--- config.mk ---
export PLATFORM = asap7
export DESIGN_NAME = mem_seq_ctrl
export DESIGN_NICKNAME = d
export VERILOG_FILES = /design/src/rtl/wisc_pkg.sv /design/src/rtl/mem_timeout_ctr.sv /design/src/rtl/mem_seq_ctrl.sv
export SDC_FILE = /design/constraint.sdc
export NUM_CORES = 1
export LEC_CHECK = 0
export BUFFER_PORTS_ARGS = -buffer_cell BUFx2_ASAP7_75t_R
export CAP_MARGIN = 20
export CELL_PAD_IN_SITES_DETAIL_PLACEMENT = 1
export CELL_PAD_IN_SITES_GLOBAL_PLACEMENT = 1
export CORE_MARGIN = 1
export CORE_UTILIZATION = 36
export CORNER = TC
export DETAILED_ROUTE_END_ITERATION = 12
export PLACE_DENSITY = 0.88
export SKIP_LAST_GASP = 1
export SYNTH_ARGS = -nofsm -noshare
export SYNTH_HDL_FRONTEND = slang
export SYNTH_SLANG_ARGS = --single-unit
--- constraint.sdc ---
# times in ps, capacitances in fF
create_clock -name clk -period 284 [get_ports clk]
set_input_delay 14.2 -clock clk [delete_from_list [all_inputs] [get_ports clk]]
set_output_delay 14.2 -clock clk [all_outputs]
set_load 1 [all_outputs]
--- src/rtl/wisc_pkg.sv ---
// rtl/wisc_pkg.sv - shared state enum and instruction encodings for the WISC memory sequencer
//
// Contents:
//   seq_state_e  - sequencer state encoding
//   NOP_INSTR    - instruction word held in the instruction register out of reset
//   OP_*         - opcode field values (instr[15:11]) of the instructions that touch memory or stop the core
//   is_mem_wait  - true for the states in which the sequencer is waiting on the memory
package wisc_pkg;

    typedef enum logic [2:0] {
        S_RESET  = 3'd0,
        S_F_REQ  = 3'd1,
        S_F_WAIT = 3'd2,
        S_DECODE = 3'd3,
        S_D_REQ  = 3'd4,
        S_D_WAIT = 3'd5,
        S_COMMIT = 3'd6,
        S_HALT   = 3'd7
    } seq_state_e;

    localparam logic [15:0] NOP_INSTR = 16'h0800;

    localparam logic [4:0] OP_HALT = 5'b00000;
    localparam logic [4:0] OP_ST   = 5'b10000;
    localparam logic [4:0] OP_LD   = 5'b10001;
    localparam logic [4:0] OP_STU  = 5'b10011;

    // States in which progress depends on the memory; only these are timed.
    function automatic logic is_mem_wait(input seq_state_e s);
        return (s == S_F_REQ) || (s == S_F_WAIT) || (s == S_D_REQ) || (s == S_D_WAIT);
    endfunction

endpackage

--- src/rtl/mem_timeout_ctr.sv ---
// rtl/mem_timeout_ctr.sv - bounded cycle counter that flags a stalled memory access
//
// Ports:
//   clk, rst_n  - clock, asynchronous active-low reset
//   clr         - return the count to zero (takes priority over en)
//   en          - count one cycle
//   expired     - count has reached TIMEOUT-1
module mem_timeout_ctr #(
    parameter int TIMEOUT = 64
) (
    input  logic clk,
    input  logic rst_n,
    input  logic clr,
    input  logic en,
    output logic expired
);

    localparam int CW = (TIMEOUT > 2) ? $clog2(TIMEOUT) : 1;
    localparam logic [CW-1:0] LAST = CW'(TIMEOUT - 1);

    logic [CW-1:0] cnt_q;
    logic [CW-1:0] cnt_d;

    // Saturate at LAST so a caller that ignores expired never sees a wrap.
    always_comb begin
        cnt_d = cnt_q;
        if (clr) begin
            cnt_d = '0;
        end else if (en && (cnt_q != LAST)) begin
            cnt_d = cnt_q + 1'b1;
        end
    end

    always_ff @(posedge clk or negedge rst_n) begin
        if (!rst_n) begin
            cnt_q <= '0;
        end else begin
            cnt_q <= cnt_d;
        end
    end

    assign expired = (cnt_q == LAST);

endmodule

--- src/rtl/mem_seq_ctrl.sv ---
// rtl/mem_seq_ctrl.sv - multicycle fetch/data/commit sequencer around one shared memory port
//
// Ports:
//   clk, rst_n                     - clock, asynchronous active-low reset
//   pc_addr, data_addr, data_wdata - fetch address, data address and store data from the datapath
//   dec_mem_rd, dec_mem_wr, dec_halt - decode of the held instruction
//   mem_rdata, mem_busy, mem_done  - memory response side
//   mem_addr, mem_wdata, mem_rd, mem_wr - memory request side
//   instr, load_data               - registered instruction and load result
//   commit                         - one-cycle PC / register-file write enable
//   halted, err_timeout            - sticky stop and memory-timeout flags
module mem_seq_ctrl
    import wisc_pkg::*;
#(
    parameter int ADDR_W  = 16,
    parameter int DATA_W  = 16,
    parameter int TIMEOUT = 64
) (
    input  logic              clk,
    input  logic              rst_n,
    input  logic [ADDR_W-1:0] pc_addr,
    input  logic [ADDR_W-1:0] data_addr,
    input  logic [DATA_W-1:0] data_wdata,
    input  logic              dec_mem_rd,
    input  logic              dec_mem_wr,
    input  logic              dec_halt,
    input  logic [DATA_W-1:0] mem_rdata,
    input  logic              mem_busy,
    input  logic              mem_done,
    output logic [ADDR_W-1:0] mem_addr,
    output logic [DATA_W-1:0] mem_wdata,
    output logic              mem_rd,
    output logic              mem_wr,
    output logic [DATA_W-1:0] instr,
    output logic [DATA_W-1:0] load_data,
    output logic              commit,
    output logic              halted,
    output logic              err_timeout
);

    seq_state_e        state_q, state_d;
    logic [DATA_W-1:0] instr_q, instr_d;
    logic [DATA_W-1:0] load_data_q, load_data_d;
    logic              commit_q, commit_d;
    logic              halted_q, halted_d;
    logic              err_timeout_q, err_timeout_d;

    logic              expired;
    logic              wr_access;
    logic              rd_access;

    // A store that is also flagged as a load is performed as a write only.
    assign wr_access = dec_mem_wr;
    assign rd_access = dec_mem_rd && !dec_mem_wr;

    mem_timeout_ctr #(
        .TIMEOUT (TIMEOUT)
    ) u_timeout (
        .clk     (clk),
        .rst_n   (rst_n),
        .clr     (state_d != state_q),
        .en      (is_mem_wait(state_q)),
        .expired (expired)
    );

    // In each timed state progress is checked before expiry, so a response in
    // the last allowed cycle still completes normally.
    always_comb begin
        state_d       = state_q;
        instr_d       = instr_q;
        load_data_d   = load_data_q;
        err_timeout_d = err_timeout_q;
        case (state_q)
            S_RESET:  state_d = S_F_REQ;
            S_F_REQ: begin
                if (!mem_busy) begin
                    state_d = S_F_WAIT;
                end else if (expired) begin
                    state_d       = S_HALT;
                    err_timeout_d = 1'b1;
                end
            end
            S_F_WAIT: begin
                if (mem_done) begin
                    instr_d = mem_rdata;
                    state_d = S_DECODE;
                end else if (expired) begin
                    state_d       = S_HALT;
                    err_timeout_d = 1'b1;
                end
            end
            S_DECODE: begin
                if (dec_halt) begin
                    state_d = S_HALT;
                end else if (dec_mem_rd || dec_mem_wr) begin
                    state_d = S_D_REQ;
                end else begin
                    state_d = S_COMMIT;
                end
            end
            S_D_REQ: begin
                if (!mem_busy) begin
                    state_d = S_D_WAIT;
                end else if (expired) begin
                    state_d       = S_HALT;
                    err_timeout_d = 1'b1;
                end
            end
            S_D_WAIT: begin
                if (mem_done) begin
                    if (rd_access) begin
                        load_data_d = mem_rdata;
                    end
                    state_d = S_COMMIT;
                end else if (expired) begin
                    state_d       = S_HALT;
                    err_timeout_d = 1'b1;
                end
            end
            S_COMMIT: state_d = S_F_REQ;
            S_HALT:   state_d = S_HALT;
            default:  state_d = S_HALT;
        endcase
        commit_d = (state_d == S_COMMIT);
        halted_d = halted_q || (state_d == S_HALT);
    end

    always_ff @(posedge clk or negedge rst_n) begin
        if (!rst_n) begin
            state_q       <= S_RESET;
            instr_q       <= DATA_W'(NOP_INSTR);
            load_data_q   <= '0;
            commit_q      <= 1'b0;
            halted_q      <= 1'b0;
            err_timeout_q <= 1'b0;
        end else begin
            state_q       <= state_d;
            instr_q       <= instr_d;
            load_data_q   <= load_data_d;
            commit_q      <= commit_d;
            halted_q      <= halted_d;
            err_timeout_q <= err_timeout_d;
        end
    end

    // Request lines are decoded from the current state rather than registered:
    // the PC is written on the commit edge, and the fetch that follows must
    // present that new PC in its very first request cycle.
    always_comb begin
        mem_rd    = 1'b0;
        mem_wr    = 1'b0;
        mem_addr  = '0;
        mem_wdata = '0;
        case (state_q)
            S_F_REQ: begin
                mem_rd   = 1'b1;
                mem_addr = pc_addr;
            end
            S_D_REQ: begin
                mem_addr = data_addr;
                mem_rd   = rd_access;
                mem_wr   = wr_access;
                if (wr_access) begin
                    mem_wdata = data_wdata;
                end
            end
            default: ;
        endcase
    end

    assign instr       = instr_q;
    assign load_data   = load_data_q;
    assign commit      = commit_q;
    assign halted      = halted_q;
    assign err_timeout = err_timeout_q;

endmodule

==> Word-level counts from Yosys, hierarchy flattened <==
Index checks and enable logic that the tools add are counted.
{ "classes": {"n_reduce_logical": 17, "div_mod_pow": 0, "order_cmp": 0, "eq_ne": 14, "n_mul": 0, "bitwise": 0, "n_shift": 0, "n_mux": 19, "n_addsub": 1} }
{ "op_table": {"columns": ["op", "n"], "rows": [
  ["2-to-1 mux 16 bit", 2],
  ["one-hot mux 16 bit (2 select lines)", 1],
  ["one-hot mux 3 bit (7 select lines)", 1],
  ["== test 3 bit (second input constant)", 6],
  ["2-to-1 mux 3 bit", 5],
  ["2-to-1 mux 6 bit", 2],
  ["adder 6 x 1 -> 6 bit (second input constant)", 1],
  ["== test 3 x 2 -> 1 bit (second input constant)", 2],
  ["== test 6 bit (second input constant)", 1],
  ["inequality test 6 bit (second input constant)", 1],
  ["AND reduction 3 bit", 2],
  ["OR reduction 2 bit", 3],
  ["logical OR 1 bit", 5],
  ["2-to-1 mux 1 bit", 4],
  ["2-to-1 mux 2 bit", 2],
  ["one-hot mux 1 bit (2 select lines)", 2],
  ["nonzero test 2 bit", 2],
  ["== test 3 x 1 -> 1 bit (second input constant)", 1],
  ["logical NOT 3 bit", 1],
  ["inequality test 3 bit", 1],
  ["logical AND 1 bit", 2],
  ["inequality test 2 x 1 -> 1 bit (second input constant)", 1],
  ["inequality test 2 bit (second input constant)", 1],
  ["AND reduction 2 bit", 1],
  ["logical NOT 1 bit", 1]
]} }
{ "word_totals": {"latch_bits": 0, "output_inout_bits": 69, "elab_cells": 58, "romBits": 0, "inputBits": 71, "mem_bits_rw": 0, "reg_bits": 44, "mem_count": 0} }

==> Depth between registers and ports, before layout <==
Gate-level depths: netlist (run 1).
{ "depth": {"word_depth": 7, "depth_mapped": 8, "ltp_nobuf": 5} }

==> Modules after synthesis <==
A second synthesis (run 1) with hierarchy kept.
{ "hier_totals": {"cells_unflattened": 283, "hier_area_um2": 37.237} }
{ "modules_own_cells": {"columns": ["mod", "cells_each", "n_inst", "area_each_um2", "seq_area_each_um2"], "rows": [
  ["mem_seq_ctrl", 251, 1, 32.280, 14.405],
  ["mem_timeout_ctr", 32, 1, 4.957, 2.274]
]} }

==> Least setup slack after synthesis (run 1) <==
OpenSTA, ideal clock, no wires.
{ "synth_timing": {"path_kind": "reg2reg", "start": "register state_q[2]", "end": "register u_timeout.cnt_q[5]", "setup_time_ps": 18.8, "stages_incl_launch_ff": 7, "setup_slack_ps": 15.0, "required_time_ps": 265.2, "synth_period_minus_slack_ps": 269.0, "t_arrival_ps": 250.3, "n_path_buf": 1, "path_cell_list": "DFFASRHQNx1 -> BUFx6f -> NOR3x1 -> OR3x1 -> OR3x1 -> XOR2x2 -> AND2x2"} }
{ "synth_between": {"elab_chain_len": 6, "elab_cells_between_ends": 22, "classes_between": "eq/ne: 8; mux: 7; reduce/logical: 7"} }
{ "synth_lines": {"columns": ["item", "line", "source"], "rows": [
  ["start: declaration", "mem_seq_ctrl.sv:41", "seq_state_e state_q, state_d;"],
  ["start signal: assignment", "mem_seq_ctrl.sv:137", "state_q <= state_d;"],
  ["parallel branches: the longest is 6 deep, another holds one-hot mux 3 bit (7 select lines)", null, null],
  ["end signal: assignment", "mem_timeout_ctr.sv:38", "cnt_q <= cnt_d;"],
  ["end: declaration", "mem_timeout_ctr.sv:21", "logic [CW-1:0] cnt_q;"]
]} }
Several ways; the timed one is not identified.
A chain may end at the register's enable or synchronous reset.

==> Worst setup path after layout (run 1) <==
{ "layout_timing": {"start": "register state_q[0]", "end": "output port mem_addr[10]"} }
{ "layout_between": {"elab_chain_len": 2, "elab_cells_between_ends": 3, "classes_between": "eq/ne: 2; mux: 1"} }
{ "layout_lines": {"columns": ["item", "line", "source"], "rows": [
  ["== test 3 bit / == test 3 x 1 -> 1 bit (equally long branches)", "mem_seq_ctrl.sv:154", "case (state_q)"],
  ["one-hot mux 16 bit (2 select lines) (*)", "mem_seq_ctrl.sv:154", null],
  ["end: declaration", "mem_seq_ctrl.sv:30", "output logic [ADDR_W-1:0] mem_addr,"]
]} }
Mark *: on every way between the ends. The rest lies on a longest branch, timed or not.

==> results, run 1 <==
- Leaving out fill and tap cells, the most frequent cells in the layout are BUFx2_ASAP7_75t_R, BUFx3_ASAP7_75t_R, DFFASRHQNx1_ASAP7_75t_R, TIEHIx1_ASAP7_75t_R, INVx1_ASAP7_75t_R.
- Relative to the synthesized area, the layout overhead comes to 55.32%.
- The element type at the critical path end is an output pin.
- Summed over all nets, the half-perimeter wirelength after detailed placement is between 700 and 800 um.
- The number of fillers in the final layout is 780.
- The worst register-to-register path ends at u_timeout.cnt_q[5]$_DFFE_PN0P_.
- The antenna violation net count after detailed routing is 0.
- The worst setup path is launched from a register.
- The worst-case vdd ir drop is 6.066 mV.
- In the final layout, the share of cells above drive strength 1 is 49.50%.
- After floorplanning, the core was sized to cover around 97 sq um.
- The die extent in x is ~12 um.
- Across all layers, the routed design uses 3443 vias.
- The worst-margin pin slew is 116.0 ps.
- The starting DRC count in detailed routing is 110.
- At the end of routability-driven placement, the weighted congestion stood at about 0.58.
- Traced cell by cell, the critical path runs through BUFx6f, AND3x4, BUFx6f, AO32x1, BUFx3.
- Clock skew on the completed layout was measured at 6.650 ps.
- The path class of the tightest hold or removal check is input port to register.
- Entering global routing, the biggest net connects 33 pins.
- The floorplan step defined a die boundary enclosing 144.2 sq um.
- The number of clock buffers added by TritonCTS is 5.
- The CTS clock-pin slew for the worst setup and hold paths is around 46 ps.
- The insertion delay to the later sink of the worst-skew pair is approximately 58 ps.
- For the worst flop-to-flop path, the logic depth is 7.
- The startpoint of the lowest-slack register-to-register path is state_q[2]$_DFF_PN0_.
- The cell count after synthesis came out at 263.
- The total number of H-tree levels is 2.
- The clock period could shrink to 282.5 ps.
- The internal reg-to-reg setup slack is 5 ps.
- The number of search-and-repair iterations in the first detailed-routing pass is 4.
- The average instance in the mapped netlist occupies 0.1371 sq um.
- The total count of max-transition violations in the final report is 0.
- The hold violation count in the final report is 0.
- Power comes to 1.120 mW.
- The net total in the final layout is 573.
- The maximum buffer depth of the clock tree is 2.
- The worst path meets setup with 1.543 ps of slack.
- The number of buffers and inverters on the critical path is 3.
- The placement row count is 36.
- Data on the critical path is required at its endpoint by 270 ps.
- The critical path class is register to output pin.
- Dividing total power by cell area gives a power density of 19990 nW/um^2.
- The normalized max-slew margin is 63.74%.
- Of all nets on the critical path, the largest fanout is 8.
- After detailed routing, the average wire length per cell comes to about 2.0 um.
- The worst slack on hold paths is 2.616 ps.
- In this run the clock root is driven by a BUFx2_ASAP7_75t_R.
- The via count of the first global-routing pass is 3494.
- The detailed-routing wirelength on M2 is between 300 and 400 um.
- The library cell used most frequently in the layout, excluding fill and tap cells, is BUFx2_ASAP7_75t_R.
- Synthesis instantiated 33 different standard cells from the library.
- Of the total synthesized cell area, the portion taken by XOR and XNOR cells is 1.779%.
- Setup violations remaining at the end of the flow were counted as 0.
- Grouping stages by cell kind, the critical path spends the most delay in flip-flops.
- The analysis attributes to cell leakage a power of between 40 and 50 nW.
- Timing analysis after detailed placement gives a worst setup slack of between 7 and 8 ps.
- The end of the worst hold path is load_data[7]$_DFFE_PN0P_.
- The register area is around 17 sq um.
- For this run, design rule violations remaining after detail routing come to 0.
- The upper clock frequency limit is 3540 MHz.
- Summed over all nets, wire length on M3 after detailed routing comes to 558 um.
- The start point of the worst min-delay path is mem_rdata[7].
- The number of buffers added on ports is 139.
- Setup repair after global routing could not meet its margin everywhere.
- The clock tree from TritonCTS is done.
- The number of clock sinks is between 40 and 50.
- Summed over all layers, the routed wires come to 1.130 mm.
- The share of the clock period used by the worst path after layout is 99.46%.
- The cell seen most often among critical-path stages is BUFx6f_ASAP7_75t_R.
- The tool flagged a number of max-cap violations equal to 0.
- Summing the areas of all fa, ha and maj instances in the mapped netlist gives 0% of the synthesized area.
- The flow ran to the end, and the final reports show no timing, DRC or antenna violations.
- On the critical path, the stage with the largest delay is an instance of DFFASRHQNx1_ASAP7_75t_R.
- The dominant combinational cell family by area after synthesis is simple AND/OR/NAND/NOR gates.
- In this run, synthesis produced a sequential element count of 44.
- Global routing used 9.100% of the available tracks.
- The synthesized netlist occupies a cell area of 36.06 sq um.
- The wire length of the first global-routing pass is about 1.7 mm.
- 140 I/O pins were placed.
- The number of antenna repair diodes is 0.
- The warning count from the yosys run is 1.
- The sequential fraction of the synthesis area is 46.26%.
- The compound-cell area share of the yosys netlist is 18.56%.
- In this design, the stage delay of the slowest critical-path cell is 74 ps.
- The worst hold path was traced through 4 stages.
- Summing the areas of all and, or, nand and nor instances in the mapped netlist gives 22.56% of the synthesized area.
- At the worst endpoint, the arrival time is ~270 ps.
- After detailed routing, no signal wire sits above M5.
- The initial cell density of the core is approximately 37%.
- The footprint of the multi-input gates is between 15 and 20 sq um.
- Using the TritonRoute via totals, the vias-per-cell ratio works out to 5.988.
- The core utilization of the finished layout is 57.99%.
- Measured along the y axis, the die boundary spans 12.01 um.
- The M4 layer wire length in the routed design is between 100 and 150 um.
- The remaining global-route overflow is 0.
[sequential cells by signal (all words and copies together), names as in the netlist]
register	flops
commit	1
err_timeout	1
halted	1
instr	16
load_data	16
state_q	3
u_timeout.cnt_q	6
[routing by layer]
layer	up-vias	track usage [%]
M1	1313	-
M7	-	0
M5	0	3.255
M2	1819	18.52
M4	63	4.779
M6	0	0
M3	248	18.17
[stage by stage]
stage	instance area, sq um	TNS [ps]	cells
after floorplan	37.94	0	306
after global placement	49.63	0	510
after detailed placement	49.63	0	510
after CTS	55.08	-0.9707	569
after global routing	56.00	-200.9	575
final	56.00	0	575
[Yosys cell counts (all sizes together)]
| cell | number | share of area [%] |
|---|---|---|
| AND2 | 8 | 1.9 |
| AND3 | 22 | 5.3 |
| AND4 | 6 | 1.8 |
| AND5 | 1 | 0.81 |
| AO21 | 35 | 8.5 |
| AO22 | 1 | 0.36 |
| AO31 | 1 | 0.65 |
| AO32 | 17 | 5.5 |
| AOI21 | 1 | 0.32 |
| AOI22 | 1 | 0.40 |
| BUF | 20 | 5.3 |
| DFFASRHQN | 44 | 46 |
| INV | 43 | 5.4 |
| NAND2 | 4 | 0.97 |
| NOR2 | 32 | 7.9 |
| NOR3 | 2 | 0.89 |
| OA21 | 4 | 1.1 |
| OA211 | 2 | 0.65 |
| OA22 | 1 | 0.40 |
| OAI21 | 2 | 0.65 |
| OR2 | 2 | 0.57 |
| OR3 | 6 | 1.5 |
| OR4 | 3 | 0.89 |
| TIEHI | 1 | 0.12 |
| XOR2 | 4 | 1.8 |
[worst reg2reg max path, stage delays in order, from the launching register on]
cell,delay (ps)
DFFASRHQNx1_ASAP7_75t_R,71
BUFx6f_ASAP7_75t_R,24
BUFx4f_ASAP7_75t_R,26
NOR3x2_ASAP7_75t_R,18
OR3x1_ASAP7_75t_R,35
OR3x1_ASAP7_75t_R,36
XOR2x2_ASAP7_75t_R,36
AND2x2_ASAP7_75t_R,19
[report_power, final]
group	leakage [nW]	total, mW	switching, mW	internal, mW
Clock	0.674	0.0889	0.0650	0.0238
Combinational	35.8	0.675	0.299	0.376
Sequential	7.60	0.356	0.0641	0.292
Total	44.1	1.12	0.428	0.692
[kinds of logic after synthesis]
kind of cell,after synthesis
compound gates,65
xor+xnor,4
buf+inv,63
flops,44
other cells,1
simple gates,86
[worst max path at each step]
stage,startpoint,to,slack [ps],depth (start not counted)
2_1_floorplan,state_q[2]$_DFF_PN0_,u_timeout.cnt_q[5]$_DFFE_PN0P_,15,6
3_3_place_gp,state_q[1]$_DFF_PN0_,u_timeout.cnt_q[4]$_DFFE_PN0P_,14,6
3_5_place_dp,state_q[1]$_DFF_PN0_,u_timeout.cnt_q[4]$_DFFE_PN0P_,7,6
4_1_cts,state_q[2]$_DFF_PN0_,u_timeout.cnt_q[5]$_DFFE_PN0P_,-1,7
5_1_grt,state_q[2]$_DFF_PN0_,mem_wdata[11],-9,6
6_report,state_q[0]$_DFF_PN0_,mem_addr[10],2,5
[layout make-up]
cell class                      instances  area share [%]
Tie cell                               44           3.437
Timing Repair Buffer                  209           30.12
Tap cell                               72           3.749
Sequential cell                        44           29.78
Inverter                               43           3.567
Clock buffer                            5          0.6509
Clock inverter                          3          0.4947
Multi-Input combinational cell        155           28.20
[what timing repair did]
item / in CTS / in global routing
setup endpoints to repair: 34 / 39
endpoints found under the hold margin: 59 / 1
pin swaps: 0 / 29
hold buffers: 37 / 1
cloned: 7 / 0
setup buffers: 7 / 5
gates resized for setup: 36 / 26
No activity file was read; power rests on OpenSTA's default activity.
==> inputs of run 2 (changes only) <==
--- a/config.mk
+++ b/config.mk
@@ -13,7 +13,8 @@
 export CORE_UTILIZATION = 36
 export CORNER = TC
 export DETAILED_ROUTE_END_ITERATION = 12
-export PLACE_DENSITY = 0.88
+export PLACE_DENSITY = 0.82
+export RECOVER_POWER = 25
 export SKIP_LAST_GASP = 1
 export SYNTH_ARGS = -nofsm -noshare
 export SYNTH_HDL_FRONTEND = slang
==> run 2 against run 1 <==
Net effect:
- worst hold slack worse by 1.1 ps
- power down 3.7%
- clock-buffer cell count unchanged
- sequential share of layout area up 0.69 points
- first-iteration DRC count down 3.6%
- sequential cell count unchanged
- maximum frequency up 2.0%
- final cell count down 1.0%
- global-route usage down 0.082 points
- die area unchanged
==> results, run 2 (synthesis results as in run 1) <==
- The remaining global-route overflow is 0.
- The critical path is of the register to register type.
- The clock period could shrink to ~280 ps.
- The cell area after layout is roughly 55 sq um.
- The die covers 144.2 sq um.
- STA classifies the critical path startpoint as a register.
- The clock tree synthesis step divided the H-tree into 2 levels.
- Once the floorplan was initialized, standard cells occupied 37.33% of the core.
- The top-level port count is 140.
- For this run, design rule violations remaining after detail routing come to 0.
- The total count of max-transition violations in the final report was 0.
- For this design the total switching power over the nets is 415.8 uW.
- For this design the ratio of total power to cell area is 19690 nW/um^2.
- Traced cell by cell, the critical path runs through BUFx3, BUFx6f, AND2x4, AOI21x1, OA21x2, OR3x1, AND4x2.
- The floorplan step defined a core boundary enclosing 96.58 sq um.
- The worst pin sits at a relative slew slack of between 60% and 70%.
- The highest net fanout along the worst path is 27.
- Clock latency on the worst-skew pair, taken at its later pin, is 58 ps.
- Port buffering added roughly 140 buffers.
- Global routing consumed, over all layers together, 9.018% of the routing resources.
- The share of the clock period used by the worst path after layout is between 90% and 100%.
- The upper clock frequency limit is 3611 MHz.
- The element type at the critical path end is a register.
- The leading cell type in the layout, fill and taps excluded is BUFx2_ASAP7_75t_R.
- The clock network accounts for 8.4% of the total power.
- The via count of the routed design is 3417.
- The number of buffers and inverters on the critical path is 2.
- The tightest hold path in the finished design has a slack of 1.481 ps.
- After the flow finishes, the layout carries non-filler instances totaling 569.
- Clock-pin slew was measured on the worst setup and hold paths at 48 ps.
- The largest stage delay on the critical path is about 77 ps.
- The setup violation total in the final timing report is 0.
- The combinational group share of total power is between 50% and 60%.
- The post-placement cell area is 49.60 sq um.
- 0 antenna diodes ended up in the layout.
- In the layout the commonest cells are BUFx2_ASAP7_75t_R, DFFASRHQNx1_ASAP7_75t_R, TIEHIx1_ASAP7_75t_R, INVx1_ASAP7_75t_R, AO21x1_ASAP7_75t_R.
- The hold violation count in the final report is 0.
- The via count of the first global-routing pass is 3457.
- The area added between synthesis and finish is 51.80%.
- The final estimated routing congestion in global placement is 0.5542.
- The proportion of layout cells with a drive suffix above 1 is 48.69%.
- Counting along the longest clock path gives a buffer depth of 2.
- Summed over all cells, the static leakage comes to 40.97 nW.
- The sum of routed wire length over all layers is 1.095 mm.
- The net total in the final layout is 567.
- The worst-case vdd ir drop is 7.117 mV.
- Among cell families on the critical path, the largest total delay comes from simple AND/OR/NAND/NOR gates.
- The max capacitance violation total is 0.
- Setup repair after global routing could not meet its margin everywhere.
- The slowest stage of the critical path belongs to the cell DFFASRHQNx1_ASAP7_75t_R.
- The floorplan step set the die height to 12.01 um.
- At the pin with the least slew margin, the transition time is ~120 ps.
- The clock tree from TritonCTS is done.
- The via density per instance is 6.005.
- The share of total power dissipated in sequential elements is between 30% and 40%.
- The library cell used as clock root buffer is BUFx2_ASAP7_75t_R.
- The wire length of the first global-routing pass is 1.739 mm.
- The antenna violation net count after detailed routing is 0.
- The pin count of the biggest net entering global routing is 28.
- The clock net in this run drives a total of 44 sinks.
- Summed over all nets, the half-perimeter wirelength after detailed placement is 769.2 um.
- STA puts the critical path data required time at 325 ps.
- Counting the buffers created by CTS gives 5.
- The switching share of total power is 38.57%.
- The worst setup skew after layout is 6.495 ps.
- The starting DRC count in detailed routing is 106.
- In this run the worst hold path is classified as input port to register.
- The number of instances in the placed design is around 500.
- For this run, the detailed router's first-pass iteration total came to 4.
- STA puts the critical path data arrival time at 318 ps.
- The flow ran to the end, and the final reports show no timing, DRC or antenna violations.
- The floorplan has 36 rows.
- Internal power comes to 662.0 uW.
- The die extent in x is 12.01 um.
- The routed wire length per instance is ~1.9 um.
- Setup total negative slack on the finished layout was measured at 0 ps.
run 2: path summary, 6_finish.rpt:
path                                            endpoint                 start  slack, ps  cells past startpoint
worst min register to register          halted$_DFF_PN0_      halted$_DFF_PN0_         63                      2
min in group asynchronous          instr[11]$_DFFE_PN1P_                 rst_n          4                      5
worst max-delay path                    commit$_DFF_PN0_  state_q[2]$_DFF_PN0_          7                      7
worst min-delay path            load_data[8]$_DFFE_PN0P_          mem_rdata[8]          1                      4
max in group asynchronous          instr[12]$_DFFE_PN0P_                 rst_n        214                      5
worst max register to register          commit$_DFF_PN0_  state_q[2]$_DFF_PN0_          7                      7
run 2: cell type report:
type,instances,area (sq um)
Sequential cell,44,16.68
Clock inverter,3,0.2770
Timing Repair Buffer,203,15.72
Multi-Input combinational cell,155,15.72
Fill cell,759,41.84
Clock buffer,5,0.3645
Inverter,43,1.954
Tap cell,72,2.100
Tie cell,44,1.925
run 2: worst min-delay path, cell delays in order:
cell,delay (ps)
BUFx2_ASAP7_75t_R,15
BUFx2_ASAP7_75t_R,17
BUFx2_ASAP7_75t_R,18
AO21x1_ASAP7_75t_R,20
run 2: per-layer routing:
layer  up-vias  routed length (um)  GRT usage [%]
M7           -                   0              0
M6           0                   0              0
M5           0                  59          3.395
M4          62                 128          4.860
M3         231                 527          17.63
M2        1822                 380          18.53
M1        1302                   -              -
run 2: power by group through the flow:
stage | logic [mW] | clock network, mW | registers, mW
2_1_floorplan | 0.409 | 0 | 0.351
3_3_place_gp | 0.552 | 0 | 0.362
3_5_place_dp | 0.560 | 0 | 0.365
4_1_cts | 0.617 | 0.0915 | 0.353
5_1_grt | 0.666 | 0.0962 | 0.359
6_report | 0.634 | 0.0905 | 0.354
run 2: timing repair:
item | in CTS | in global routing
pin swaps | 0 | 3
endpoints found under the hold margin | 59 | 2
setup endpoints to repair | 34 | 42
gates resized for setup | 15 | 3
setup buffers | 6 | 3
hold buffers | 37 | 2
gates cloned | 5 | 0
run 2: stage by stage:
stage | power [mW] | setup slack [ps] | util (%)
floorplan | 0.7603 | 14.95 | -
global placement | 0.9135 | 15.87 | 51.36
detailed placement | 0.9246 | 10.57 | 51.36
CTS | 1.061 | 1.106 | 56.16
global route | 1.121 | -1.522 | 56.67
finish | 1.078 | 7.051 | 56.67
==> inputs of run 3 (changes only) <==
--- a/config.mk
+++ b/config.mk
@@ -7,10 +7,8 @@
 export LEC_CHECK = 0
 export BUFFER_PORTS_ARGS = -buffer_cell BUFx2_ASAP7_75t_R
 export CAP_MARGIN = 20
-export CELL_PAD_IN_SITES_DETAIL_PLACEMENT = 1
-export CELL_PAD_IN_SITES_GLOBAL_PLACEMENT = 1
 export CORE_MARGIN = 1
-export CORE_UTILIZATION = 36
+export CORE_UTILIZATION = 48
 export CORNER = TC
 export DETAILED_ROUTE_END_ITERATION = 12
 export PLACE_DENSITY = 0.82
==> run 3 against run 2 <==
Net effect:
- power up 4.4%
- setup slack worse by 4.4 ps
- sequential share of layout area down 0.50 points
- core utilization up 20 points
- critical path depth down 2
- register-to-register slack worse by 4 ps
- non-clock buffer count up 7
- cell area up 1.7%
- clock power up 5.1%
- global-route usage up 1.5 points
- critical path type is now register to output pin
==> results, run 3 (synthesis results as in run 1) <==
- Of the cells placed in the final design, the portion with a size suffix greater than 1 is between 40% and 50%.
- The element type at the critical path end is an output pin.
- Setup total negative slack on the finished layout was measured at 0 ps.
- TritonCTS built the clock tree.
- In this run the remaining antenna-violating nets after routing total 0.
- Leaving out fill and tap cells, the most frequent cell in the layout is BUFx2_ASAP7_75t_R.
- The critical path data required time is around 270 ps.
- 0 antenna diodes ended up in the layout.
- The first detailed-routing pass ran for 4 iterations.
- Counting the buffers created by CTS gives 5.
- The cell that appears most often on the critical path is BUFx6f_ASAP7_75t_R.
- For the worst-skew pair, the clock arrives at the later sink with an insertion delay of 54 ps.
- The routed design uses 153 um of M4 wire.
- The run finished with clean final reports.
- Of the available clock period, the critical path in the final layout requires 99.06%.
- Between clock sinks in the finished design, the worst skew comes to roughly 5.1 ps.
- The power density over the cells is 20220 nW/um^2.
- The top-level port count is 140.
- The wire length of the first global-routing pass is 1.567 mm.
- For this run, the slowest stage of the critical path takes 74 ps.
- The global-route usage over all layers is 10.52%.
- Among all stages on the critical path, the largest delay is contributed by DFFASRHQNx1_ASAP7_75t_R.
- Wires add up to 1.024 mm.
- Setup repair after global routing could not meet its margin everywhere.
- The detailed-routing wirelength on M2 is just over 300 um.
- The normalized max-slew margin is 58.24%.
- The maximum buffer depth of the clock tree is 2.
- The critical path goes through BUFx6f, AND3x4, BUFx6f, AO32x1, BUFx2.
- The initialized floorplan defines 31 standard-cell rows.
- The via count of the first global-routing pass came to 3344.
- After the first detailed-routing iteration, the DRC count stood at 67.
- Summed over all nets, the half-perimeter wirelength after detailed placement is 713.7 um.
- Net switching is between 30% and 40% of the power.
- The hold violation count in the final report is 0.
- STA classifies the critical path startpoint as a register.
- In this run the power spent charging and discharging nets is 422.4 uW.
- Summed over all layers, the global routing overflow is 0.
- The library cells used most frequently in the layout, excluding fill and tap cells, are BUFx2_ASAP7_75t_R, DFFASRHQNx1_ASAP7_75t_R, TIEHIx1_ASAP7_75t_R, INVx1_ASAP7_75t_R, BUFx3_ASAP7_75t_R.
- The final layout contains 574 nets.
- The worst hold path passes through 5 cells.
- The die outline area is about 110 sq um.
- For the finished layout, the period the worst path requires is 281.3 ps.
- The minimum setup slack in the final design is 2.666 ps.
- The area growth from synthesis to layout is 54.35%.
- Entering global routing, the biggest net connects 33 pins.
- The total number of H-tree levels is 2.
- Internal power comes to 702.6 uW.
- The worst slack after detailed placement is between 10 and 15 ps.
- The number of fillers in the final layout is between 300 and 400.
- The CTS clock-pin slew for the worst setup and hold paths is 40 ps.
- The min-delay analysis places its worst path in the category input port to register.
- Of the total power, combinational logic draws between 60% and 70%.
- The routed length on M3 is 500 um.
- The highest net fanout along the worst path is 6.
- The library cell used as clock root buffer is BUFx2_ASAP7_75t_R.
- The initial cell density of the core is 49.86%.
- Of the total power, registers draw 31.4%.
- The worst-margin pin slew is 133.6 ps.
- The via count of the routed design is approximately 3.6k.
- The die is 10.67 um tall.
- The register area is roughly 17 sq um.
- The static power due to leakage is 43.37 nW.
- From left edge to right edge, the die measures 10.67 um.
- Timing would allow up to ~3600 MHz.
- The tree built by TritonCTS fans out to 44 sinks.
- The total count of max-transition violations in the final report was 0.
- Routability-driven placement finished with a final weighted congestion of 0.5700.
- The fraction of power consumed by the clock network is 8.5%.
- The routed wire length per instance is 1.809 um.
- The critical path arrival is 267 ps.
- The depth of the most critical reg-to-reg path is 7.
- The worst-case vdd ir drop is 6.693 mV.
- The number of buffers added on ports is 139.
- The total area inside the core boundary comes to 72.32 sq um.
- The critical path class is register to output pin.
- The remaining design rule violation count is 0.
- The setup violation total in the final timing report is 0.
- The footprint of the multi-input gates is about 16 sq um.
- The max capacitance violation total is 0.
- Using the TritonRoute via totals, the vias-per-cell ratio works out to around 6.3.
## run 3: what timing repair did
item / CTS / global route
cloned: 4 / 4
hold endpoints to repair: 62 / 1
pin swaps: 1 / 8
hold buffers: 37 / 1
setup endpoints to repair: 34 / 35
gates resized for setup: 18 / 31
setup buffers: 5 / 8
## run 3: layout make-up
| class | instances | area share [%] |
|---|---|---|
| clock buffer | 6 | 0.9693 |
| clock inverter | 2 | 0.3144 |
| inverter | 43 | 3.589 |
| multi-input combinational | 155 | 28.35 |
| sequential | 44 | 29.97 |
| tap | 62 | 3.249 |
| tie | 44 | 3.458 |
| timing repair buffer | 210 | 30.10 |
## run 3: final timing paths
check,start,end,slack [ps]
hold reg to reg,halted$_DFF_PN0_,halted$_DFF_PN0_,64
setup reg to reg,state_q[0]$_DFF_PN0_,u_timeout.cnt_q[1]$_DFFE_PN0P_,3
hold / removal,mem_rdata[0],load_data[0]$_DFFE_PN0P_,4
min in group asynchronous,rst_n,instr[11]$_DFFE_PN1P_,7
max in group asynchronous,rst_n,instr[6]$_DFFE_PN0P_,206
setup / recovery,state_q[0]$_DFF_PN0_,mem_addr[12],3
## run 3: power groups by stage
stage	clock network, mW	registers, mW	logic, mW
3_5_place_dp	0	0.362	0.555
2_1_floorplan	0	0.351	0.409
5_1_grt	0.100	0.358	0.702
3_3_place_gp	0	0.360	0.548
6_report	0.0951	0.354	0.676
4_1_cts	0.0961	0.353	0.614
## run 3: per-layer routing
layer | GRT usage [%] | part of all wire, %
M7 | 0 | 0
M2 | 21.49 | 30
M5 | 4.614 | 6.3
M3 | 20.38 | 49
M4 | 5.445 | 15
M6 | 0 | 0
## run 3: metrics by stage
| stage | hold slack (ps) | cells | total power, mW | cell area (sq um) | utilization, % |
|---|---|---|---|---|---|
| 3_3_place_gp | 40.24 | 499 | 0.9076 | 49.25 | 68.10 |
| 6_report | 3.862 | 566 | 1.125 | 55.65 | 76.96 |
| 5_1_grt | 2.780 | 566 | 1.161 | 55.65 | 76.96 |
| 3_5_place_dp | 40.61 | 499 | 0.9166 | 49.25 | 68.10 |
| 2_1_floorplan | -12.47 | 306 | 0.7603 | 37.94 | - |
| 4_1_cts | 0.6403 | 553 | 1.063 | 54.02 | 74.70 |
## run 3: worst max-delay path, delay by kind of cell, from the launching register on
| family | cells | cell delay [ps] |
|---|---|---|
| flops | 1 | 74 |
| buf+inv | 3 | 71 |
| simple gates | 1 | 34 |
| compound gates | 1 | 31 |
